### config.mk
export PLATFORM = asap7
export DESIGN_NAME = pacman_map_writer
export DESIGN_NICKNAME = d
export VERILOG_FILES = /design/src/rtl/pacman_map_writer.sv
export SDC_FILE = /design/constraint.sdc
export NUM_CORES = 1
export LEC_CHECK = 0
export ABC_AREA = 1
export ABC_CLOCK_PERIOD_IN_PS = 310
export BUFFER_PORTS_ARGS = -buffer_cell BUFx4_ASAP7_75t_R
export CAP_MARGIN = 20
export CORE_AREA = 1 1 13.5 10
export CORNER = TC
export CTS_BUF_LIST = BUFx8_ASAP7_75t_R
export CTS_CLUSTER_DIAMETER = 50
export CTS_CLUSTER_SIZE = 10
export DETAILED_ROUTE_END_ITERATION = 16
export DIE_AREA = 0 0 14.5 11
export GPL_ROUTABILITY_DRIVEN = 0
export GPL_TIMING_DRIVEN = 0
export HOLD_SLACK_MARGIN = 2.0
export PLACE_DENSITY = 0.66
export SYNTH_ARGS = -nofsm -noshare
export SYNTH_HDL_FRONTEND = slang
export SYNTH_SLANG_ARGS = --single-unit
### constraint.sdc
# times in ps, capacitances in fF
create_clock -name CLOCK_50 -period 310 [get_ports CLOCK_50]
set_input_delay 62 -clock CLOCK_50 [delete_from_list [all_inputs] [get_ports CLOCK_50]]
set_output_delay 62 -clock CLOCK_50 [all_outputs]
set_load 2 [all_outputs]
### src/rtl/pacman_map_writer.sv
// pacman_map_writer: performs one pacman step in map RAM by reading the target tile, erasing the
// current tile and writing pacman into the target, then pulses done and counts the pills eaten.
module pacman_map_writer #(
  parameter int MAP_W = 40,
  parameter int MAP_H = 30,
  parameter logic [3:0] TILE_EMPTY = 4'd0,
  parameter logic [3:0] TILE_WALL = 4'd1,
  parameter logic [3:0] TILE_PILL = 4'd2,
  parameter logic [3:0] TILE_PACMAN = 4'd3
) (
  input  logic        CLOCK_50,
  input  logic        reset,
  input  logic [5:0]  curr_pacman_x,
  input  logic [4:0]  curr_pacman_y,
  input  logic [5:0]  next_pacman_x,
  input  logic [4:0]  next_pacman_y,
  input  logic [3:0]  ram_rdata,
  output logic [10:0] ram_addr,
  output logic [3:0]  ram_wdata,
  output logic        ram_we,
  output logic        done,
  output logic        busy,
  output logic        pill_eaten,
  output logic [9:0]  pills_eaten,
  output logic        oob_err
);
  localparam logic [5:0] X_LIM = 6'(MAP_W);
  localparam logic [4:0] Y_LIM = 5'(MAP_H);
  if (TILE_PILL == TILE_WALL || TILE_PILL == TILE_EMPTY || TILE_PILL == TILE_PACMAN)
    $error("pill tile code must be distinct from the other tile codes");
  typedef enum logic [2:0] {IDLE, RD_NEXT, RD_WAIT, ERASE, WRITE, FINISH} state_t;
  state_t state;
  logic [5:0] cx, nx;
  logic [4:0] cy, ny;
  logic [3:0] tile_q;
  logic req, in_range;
  assign req = {next_pacman_x, next_pacman_y} != {curr_pacman_x, curr_pacman_y};
  assign in_range = next_pacman_x < X_LIM && next_pacman_y < Y_LIM;
  always_ff @(posedge CLOCK_50 or negedge reset) begin
    if (!reset) begin
      state       <= IDLE;
      ram_addr    <= '0;
      ram_wdata   <= '0;
      ram_we      <= 1'b0;
      done        <= 1'b0;
      busy        <= 1'b0;
      pill_eaten  <= 1'b0;
      pills_eaten <= '0;
      oob_err     <= 1'b0;
      cx          <= '0;
      cy          <= '0;
      nx          <= '0;
      ny          <= '0;
      tile_q      <= '0;
    end else begin
      case (state)
        IDLE: if (req) begin
          cx    <= curr_pacman_x;
          cy    <= curr_pacman_y;
          nx    <= next_pacman_x;
          ny    <= next_pacman_y;
          busy  <= 1'b1;
          state <= in_range ? RD_NEXT : FINISH;
          // an out-of-range request skips the RAM entirely and reports at once
          done     <= !in_range;
          oob_err  <= !in_range;
          ram_addr <= in_range ? {next_pacman_y, next_pacman_x} : ram_addr;
        end
        RD_NEXT: state <= RD_WAIT;
        RD_WAIT: begin
          tile_q    <= ram_rdata;
          ram_addr  <= {cy, cx};
          ram_wdata <= TILE_EMPTY;
          ram_we    <= 1'b1;
          state     <= ERASE;
        end
        ERASE: begin
          ram_addr  <= {ny, nx};
          ram_wdata <= TILE_PACMAN;
          state     <= WRITE;
        end
        WRITE: begin
          ram_we      <= 1'b0;
          done        <= 1'b1;
          pill_eaten  <= tile_q == TILE_PILL;
          pills_eaten <= (tile_q == TILE_PILL && pills_eaten != 10'h3ff) ? pills_eaten + 10'd1 : pills_eaten;
          state       <= FINISH;
        end
        FINISH: begin
          done       <= 1'b0;
          pill_eaten <= 1'b0;
          oob_err    <= 1'b0;
          busy       <= 1'b0;
          state      <= IDLE;
        end
        default: state <= IDLE;
      endcase
    end
  end
endmodule

==> metrics.yaml, run 1 <==
synthesis:
  synthDistinctLibCells: 33
  ys_seq_elements: 56
  synth.avg_cell_area_um2: 0.139
  syn_area_um2: 48.2
  yosysWarnings: 1
  synth-main-ff-cell: "DFFASRHQNx1"
  syn_inst: 346
  ys_seq_area_share_pct: 44.1
  async_reset_ff_share_pct: 100
sta:
  final-max-slew-violation-count: 0
  worst_pin_slew_ps: 174
  fin_skew_ps: 2.62
  slew_headroom_pct: 45.7
  fin_crit_sh_pct: 92.6
  finalCriticalPeriod_ps: 287
  setup_viol: 0
  finalHoldViolations: 0
  fin_setup_tns_ps: 0
  rsz0062_at_grt: "false"
  clock.fmax_mhz: 3480
  setup_slack_ps: 23.0
setup_path:
  critical_path.cell_chain: "INVx1 > AND3x1 > NAND2x1 > NOR2x2 > INVx4 > NAND2x1 > NAND2x1"
  r2r_slack_ps: 23
  critPathLaunchType: "flop"
  worst-r2r-cell-count: 7
  end_kind: "flop"
  path_common_cell: "NAND2x1"
  cp.arrival_ps: 321
  r2r-start: "state[2]$_DFFE_PN0P_"
  slowest_stage: "DFFASRHQNx1"
  crit_family: "simple AND/OR/NAND/NOR gates"
  path_buf_inv: 2
  r2r-end: "pills_eaten[7]$_DFFE_PN0P_"
  crit_required_ps: 344
  crit_type: "reg2reg"
  max_stage_delay_ps: 75
  critical_path.max_fanout: 9
status:
  status: "complete, no violations"
finish:
  drive_gt1_share_pct: 29.7
  diodes: 0
  syn2layout_area_growth_pct: 22.9
  fin_nets: 492
  final_util_pct: 53.3
  fillers: 621
  final_common_cell: "NAND2x1"
  mostFrequentLayoutCells: "62 x NAND2x1, 60 x INVx1, 56 x DFFASRHQNx1, 56 x TIEHIx1, 55 x BUFx4"
clock_network:
  cts_max_level: 2
  clk_pin_slew_worst_paths_ps: 19
  cts_buffer_depth: 2
  cts_hold_buf: 0
  cts.sinks: 56
  cts_tree: "built"
  cts_setup_buffers: 0
  root_buffer: "BUFx8"
  cts_resized: 0
  numCtsBuffers: 5
  clk_latency_ps: 50
die:
  ios: 58
  rows: 33
  die_h_um: 11
  die_area_um2: 160
  die_w_um: 14.5
  initial_core_util_pct: 43.4
  core_um2: 111
global_routing:
  grt_pass1_vias: 3014
  track_usage_pct: 7.02
  grt_pass1_wl_mm: 1.43
  overflow: 0
  grt_max_degree: 57
drt:
  vias: 3202
  drt_iter0_markers: 61
  postRouteAntennaNets: 0
  wl_m3_um: 381
  viasPerCell: 6.03
  wl_m2_um: 396
  drt-total-wl_um: 876
  drc: 0
  wl_m4_um: 70
  topRoutingLayerUsed: "M5"
  routedWlPerCell_um: 1.65
  first_pass_iters: 4
hold_path:
  hp-class: "in2async"
place:
  dp_hpwl_um: 669
  numPortBuffers: 55
  pre_cts_slack_ps: 10.1
power:
  clock_power_share_pct: 10.9
  p_sw_share_pct: 39.3
  pwr-share-comb_pct: 54.9
  pwr-share-seq_pct: 34.3
  power.density_nw_per_um2: 19500
  ir_drop_uv: 5260
  p_leak_nw: 41.1
  p_switching_uw: 454
  cellInternalPower_uw: 701
flow_run:
  cap_violations: 0
## stage by stage
stage | instances | hold slack, ps | cell area, um^2 | total power [mW]
2_1_floorplan | 402 | 40.8 | 50.6 | 0.903
3_3_place_gp | 523 | 56.6 | 58.2 | 1.03
3_5_place_dp | 523 | 56.8 | 58.2 | 1.04
4_1_cts | 531 | 36.9 | 59.2 | 1.16
5_1_grt | 531 | 36.4 | 59.2 | 1.20
6_report | 531 | 25.5 | 59.2 | 1.15
## power groups by stage
stage | Sequential [mW] | Combinational, mW | Clock [mW]
6_report | 0.396 | 0.633 | 0.126
2_1_floorplan | 0.395 | 0.508 | 0
3_5_place_dp | 0.401 | 0.636 | 0
3_3_place_gp | 0.400 | 0.632 | 0
5_1_grt | 0.401 | 0.669 | 0.135
4_1_cts | 0.396 | 0.638 | 0.129
## cell families after synthesis
group                     share of synthesized area [%]
other                                             0.182
DFF                                                44.1
AOI/OAI and AO/OA                                  19.3
buffers and inverters                              9.02
and+or+nand+nor                                    20.7
xor gates and xnor gates                           6.72
## synth_stat cells (2+ instances only)
cell	n	area (um^2)
INVx1	59	2.58
NAND3x1	2	0.321
DFFASRHQNx1	56	21.2
NAND2x1	62	5.42
AND3x1	4	0.350
XNOR2x2	4	0.642
AOI21x1	2	0.233
AND2x2	4	0.350
XOR2x2	14	2.25
OAI21x1	27	3.15
BUFx3	5	0.437
BUFx2	9	0.656
NOR3x1	4	0.642
AO21x1	18	1.57
AND4x1	2	0.204
NOR2x2	4	0.583
OA21x2	27	2.76
AO22x1	10	1.31
NOR2x1	17	1.49
INVx2	3	0.175
## how the worst max path moves through the flow
stage                               startpoint                    endpoint  slack, ps  cells after the start
floorplan           pills_eaten[1]$_DFFE_PN0P_  pills_eaten[0]$_DFFE_PN0P_         39                      7
global placement              next_pacman_y[0]           cx[1]$_DFFE_PN0P_         10                     10
detailed placement            next_pacman_x[3]     ram_addr[1]$_DFFE_PN0P_         10                      9
CTS                       state[2]$_DFFE_PN0P_  pills_eaten[7]$_DFFE_PN0P_         23                      7
global route              state[2]$_DFFE_PN0P_  pills_eaten[7]$_DFFE_PN0P_         12                      7
finish                    state[2]$_DFFE_PN0P_  pills_eaten[7]$_DFFE_PN0P_         23                      7
## sequential cells by signal, summed over array words and instances, names as in the netlist
signal       cells
state            3
ram_we           1
cx               6
done             1
tile_q           4
oob_err          1
ram_addr        11
ram_wdata        1
busy             1
pill_eaten       1
pills_eaten     10
nx               6
ny               5
cy               5
## metal layers
metal | up-vias | track usage, %
M1 | 1247 | -
M2 | 1766 | 18.1
M3 | 151 | 12.2
M4 | 38 | 2.31
M5 | 0 | 2.17
M6 | 0 | 0
M7 | - | 0
## layout make-up
type,instances,area (um^2),share of cell area (%)
Sequential cell,56,21.2,35.8
Clock inverter,3,0.175,0.295
Timing Repair Buffer,55,5.61,9.48
Multi-Input combinational cell,209,22.5,38.0
Tie cell,58,2.54,4.28
Tap cell,66,1.92,3.25
Buffer,16,1.50,2.54
Inverter,63,2.84,4.80
Clock buffer,5,0.875,1.48
(Power assumes the default switching activity.)
==> run 2: changes to the inputs <==
--- a/config.mk
+++ b/config.mk
@@ -19,6 +19,7 @@
 export GPL_ROUTABILITY_DRIVEN = 0
 export GPL_TIMING_DRIVEN = 0
 export HOLD_SLACK_MARGIN = 2.0
+export MAX_ROUTING_LAYER = M5
 export PLACE_DENSITY = 0.66
 export SYNTH_ARGS = -nofsm -noshare
 export SYNTH_HDL_FRONTEND = slang
==> metrics.yaml, run 2 (synthesis results as in run 1) <==
clock_network:
  clk_latency_ps: 50
  root_buffer: "BUFx8"
  clk_pin_slew_worst_paths_ps: 19
  cts_setup_buffers: 0
  cts_buffer_depth: 2
  cts_hold_buf: 0
  cts_tree: "built"
  cts_resized: 0
  cts_max_level: 2
  cts.sinks: 56
  numCtsBuffers: 5
place:
  dp_cells: 523
  numPortBuffers: 55
  dpl_cell_area_um2: 58.2
  dp_hpwl_um: 669
power:
  power.total_mw: 1.15
  ir_drop_uv: 5260
  clock_power_share_pct: 10.8
  pwr-share-comb_pct: 54.9
  p_leak_nw: 41.1
  p_sw_share_pct: 39.3
  pwr-share-seq_pct: 34.3
  cellInternalPower_uw: 701
  p_switching_uw: 454
  power.density_nw_per_um2: 19500
global_routing:
  overflow: 0
  grt_pass1_vias: 3010
  grt_pass1_wl_mm: 1.43
  track_usage_pct: 9.15
  grt_max_degree: 57
finish:
  drive_gt1_share_pct: 29.7
  diodes: 0
  syn2layout_area_growth_pct: 22.9
  reg_top3: "ram_addr (11), pills_eaten (10)"
  final_common_cell: "NAND2x1"
  largest_reg_flops: 11
  top_register: "ram_addr"
  fillers: 621
  stdcell_area_um2: 59.2
  regArea_um2: 21.2
  fin_cells: 531
  fin_nets: 492
  multi_input_area_um2: 22.5
  mostFrequentLayoutCells: "62 x NAND2x1, 60 x INVx1, 56 x DFFASRHQNx1, 56 x TIEHIx1, 55 x BUFx4"
  final_util_pct: 53.3
die:
  die_h_um: 11
  core_um2: 111
  die_area_um2: 160
  rows: 33
  initial_core_util_pct: 43.4
  die_w_um: 14.5
  ios: 58
sta:
  worst_pin_slew_ps: 169
  fin_skew_ps: 2.64
  fin_crit_sh_pct: 92.7
  finalHoldViolations: 0
  rsz0062_at_grt: "false"
  fin_setup_tns_ps: 0
  finalCriticalPeriod_ps: 287
  clock.fmax_mhz: 3480
  setup_viol: 0
  slew_headroom_pct: 47.1
  final-max-slew-violation-count: 0
setup_path:
  r2r_slack_ps: 23
  crit_type: "reg2reg"
  critPathLaunchType: "flop"
  r2r-start: "state[2]$_DFFE_PN0P_"
  crit_required_ps: 344
  r2r-end: "pills_eaten[7]$_DFFE_PN0P_"
  endpoint: "pills_eaten[7]$_DFFE_PN0P_"
  cp.arrival_ps: 322
  crit_start: "state[2]$_DFFE_PN0P_"
  worst-r2r-cell-count: 7
  end_kind: "flop"
  critical_path.max_fanout: 9
drt:
  wl_m2_um: 398
  drc: 0
  first_pass_iters: 3
  topRoutingLayerUsed: "M5"
  routedWlPerCell_um: 1.64
  vias: 3171
  drt_iter0_markers: 71
  postRouteAntennaNets: 0
  wl_m3_um: 376
  viasPerCell: 5.97
  wl_m4_um: 67
  drt-total-wl_um: 873
flow_run:
  cap_violations: 0
status:
  status: "complete, no violations"
hold_path:
  hp-class: "in2async"
[run 2: layer usage]
metal	global-route usage [%]	vias up
M1	-	1247
M2	18.2	1729
M7	-	-
M6	-	0
M5	2.30	0
M4	2.13	38
M3	12.1	157
[run 2: worst max-delay path: stages (launching register included)]
cell	delay [ps]
DFFASRHQNx1	75
INVx1	27
AND3x1	28
NAND2x1	45
NOR2x2	51
INVx4	18
NAND2x1	12
NAND2x1	13
[run 2: power by group through the flow]
| stage | combinational (mW) | sequential (mW) | clock [mW] |
|---|---|---|---|
| floorplan | 0.508 | 0.395 | 0 |
| global placement | 0.632 | 0.400 | 0 |
| detailed placement | 0.636 | 0.401 | 0 |
| CTS | 0.638 | 0.396 | 0.129 |
| global route | 0.669 | 0.401 | 0.134 |
| finish | 0.633 | 0.396 | 0.125 |
[run 2: worst min path at each step]
stage	endpoint	slack, ps	cells past startpoint
floorplan	busy$_DFFE_PN0P_	41	0
global placement	pills_eaten[4]$_DFFE_PN0P_	57	1
detailed placement	done$_DFFE_PN0P_	57	1
CTS	pills_eaten[0]$_DFFE_PN0P_	37	1
global route	tile_q[3]$_DFFE_PN0P_	36	2
finish	pills_eaten[0]$_DFFE_PN0P_	26	1
[run 2: cell type report]
class	count	share of cell area, %
multi-input cells	209	38.0
flip-flops and latches	56	35.8
repair buffers	55	9.48
inverters	63	4.80
tie cells	58	4.28
well taps	66	3.25
plain buffers	16	2.54
clock buffers	5	1.48
clock inverters	3	0.295
[run 2: stage by stage]
step / hold WS (ps) / setup WS [ps]
floorplan: 40.8 / 39.4
global route: 36.4 / 11.9
finish: 26.2 / 22.5
global placement: 56.6 / 10.1
CTS: 36.9 / 22.9
detailed placement: 56.8 / 10.0
==> run 3: changes to the inputs <==
==> constraint.sdc (replaced) <==
# times in ps, capacitances in fF
create_clock -name CLOCK_50 -period 310 [get_ports CLOCK_50]
set_input_delay 0 -clock CLOCK_50 [delete_from_list [all_inputs] [get_ports CLOCK_50]]
set_output_delay 0 -clock CLOCK_50 [all_outputs]
set_load 2 [all_outputs]
==> metrics.yaml, run 3 (synthesis results as in run 1) <==
clock_network:
  cts_max_level: 2
  clk_pin_slew_worst_paths_ps: 19
  cts.sinks: 56
  clk_latency_ps: 50
  cts_tree: "built"
  root_buffer: "BUFx8"
  cts_buffer_depth: 2
  numCtsBuffers: 5
sta:
  finalCriticalPeriod_ps: 288
  finalHoldViolations: 0
  clock.fmax_mhz: 3470
  slew_headroom_pct: 18.8
  hold_ws_ps: 11.2
  fin_setup_tns_ps: 0
  setup_viol: 0
  final-max-slew-violation-count: 0
  worst_pin_slew_ps: 260
  fin_crit_sh_pct: 92.8
  setup_slack_ps: 22.2
  rsz0062_at_grt: "false"
  fin_skew_ps: 2.45
finish:
  syn2layout_area_growth_pct: 31.1
  diodes: 0
  fin_nets: 546
  drive_gt1_share_pct: 37.0
  final_common_cell: "BUFx2"
  top_register: "ram_addr"
  reg_top3: "ram_addr (11), pills_eaten (10)"
  largest_reg_flops: 11
  mostFrequentLayoutCells: "63 x BUFx2, 62 x NAND2x1, 60 x INVx1"
  final_util_pct: 56.8
drt:
  viasPerCell: 5.83
  drc: 0
  drt-total-wl_um: 924
  vias: 3408
  wl_m4_um: 79
  wl_m2_um: 406
  drt_iter0_markers: 58
  postRouteAntennaNets: 0
  routedWlPerCell_um: 1.58
  first_pass_iters: 3
  wl_m3_um: 403
place:
  dp_hpwl_um: 669
  pre_cts_slack_ps: 22.9
  numPortBuffers: 55
power:
  power.density_nw_per_um2: 18500
  ir_drop_uv: 5260
  power.total_mw: 1.17
  p_leak_nw: 44.8
setup_path:
  slowest_stage: "DFFASRHQNx1"
  r2r-end: "pills_eaten[7]$_DFFE_PN0P_"
  critical_path.cell_chain: "INVx1 > AND3x1 > NAND2x1 > NOR2x2 > INVx4 > NAND2x1 > NAND2x1"
  crit_family: "simple AND/OR/NAND/NOR gates"
  r2r-start: "state[2]$_DFFE_PN0P_"
  path_buf_inv: 2
  critical_path_depth: 7
  critPathLaunchType: "flop"
  crit_start: "state[2]$_DFFE_PN0P_"
  r2r_slack_ps: 22
  critical_path.max_fanout: 9
  crit_type: "reg2reg"
  path_common_cell: "NAND2x1"
  cp.arrival_ps: 322
  worst-r2r-cell-count: 7
  endpoint: "pills_eaten[7]$_DFFE_PN0P_"
  crit_required_ps: 344
  end_kind: "flop"
  max_stage_delay_ps: 75
global_routing:
  grt_max_degree: 57
  overflow: 0
  track_usage_pct: 9.67
  grt_pass1_wl_mm: 1.53
  grt_pass1_vias: 3247
hold_path:
  hp-class: "in2reg"
die:
  ios: 58
  rows: 33
  die_w_um: 14.5
  die_h_um: 11
  core_um2: 111
  initial_core_util_pct: 43.4
  die_area_um2: 160
flow_run:
  cap_violations: 0
status:
  status: "complete, no violations"
[run 3: cell type report]
class | instances | area [um^2]
Buffer | 16 | 1.50
Clock buffer | 5 | 0.875
Clock inverter | 3 | 0.175
Fill cell | 591 | 48.0
Inverter | 63 | 2.84
Multi-Input combinational cell | 209 | 22.5
Sequential cell | 56 | 21.2
Tap cell | 66 | 1.92
Tie cell | 58 | 2.54
Timing Repair Buffer | 109 | 9.55
[run 3: worst min path at each step]
stage	from	to	slack, ps	cells after the start
finish	ram_rdata[3]	tile_q[3]$_DFFE_PN0P_	11	4
global route	ram_rdata[3]	tile_q[3]$_DFFE_PN0P_	9	4
CTS	ram_rdata[0]	tile_q[0]$_DFFE_PN0P_	10	4
detailed placement	reset	pills_eaten[0]$_DFFE_PN0P_	32	1
global placement	reset	pills_eaten[2]$_DFFE_PN0P_	31	1
floorplan	reset	busy$_DFFE_PN0P_	-21	0
[run 3: worst min-delay path, stage by stage]
cell	delay (ps)
BUFx2	15
BUFx4	24
BUFx2	18
AO21x1	19
[run 3: stage by stage]
step / instances / instance area (um^2)
final: 585 / 63.2
after global routing: 585 / 63.2
after CTS: 585 / 63.2
after detailed placement: 523 / 58.2
after global placement: 523 / 58.2
after floorplan: 402 / 50.6
[run 3: repair_timing]
item,4_1_cts,5_1_grt
endpoints found under the setup margin,0,0
hold buffers,54,0
hold endpoints to repair,84,0
setup buffers,0,0
gates resized for setup,0,0
[run 3: power breakdown]
group	internal, mW	total (mW)	switching [mW]
logic	0.314	0.647	0.333
registers	0.337	0.396	0.0589
clock network	0.0581	0.126	0.0676
[run 3: metal layers]
| metal | vias to the layer above | global-route usage [%] | share of wire [%] |
|---|---|---|---|
| M5 | 0 | 2.46 | 3.7 |
| M2 | 1847 | 19.0 | 44 |
| M4 | 40 | 2.36 | 8.5 |
| M6 | 0 | - | 0 |
| M7 | - | - | 0 |
| M1 | 1354 | - | - |
| M3 | 167 | 12.9 | 44 |
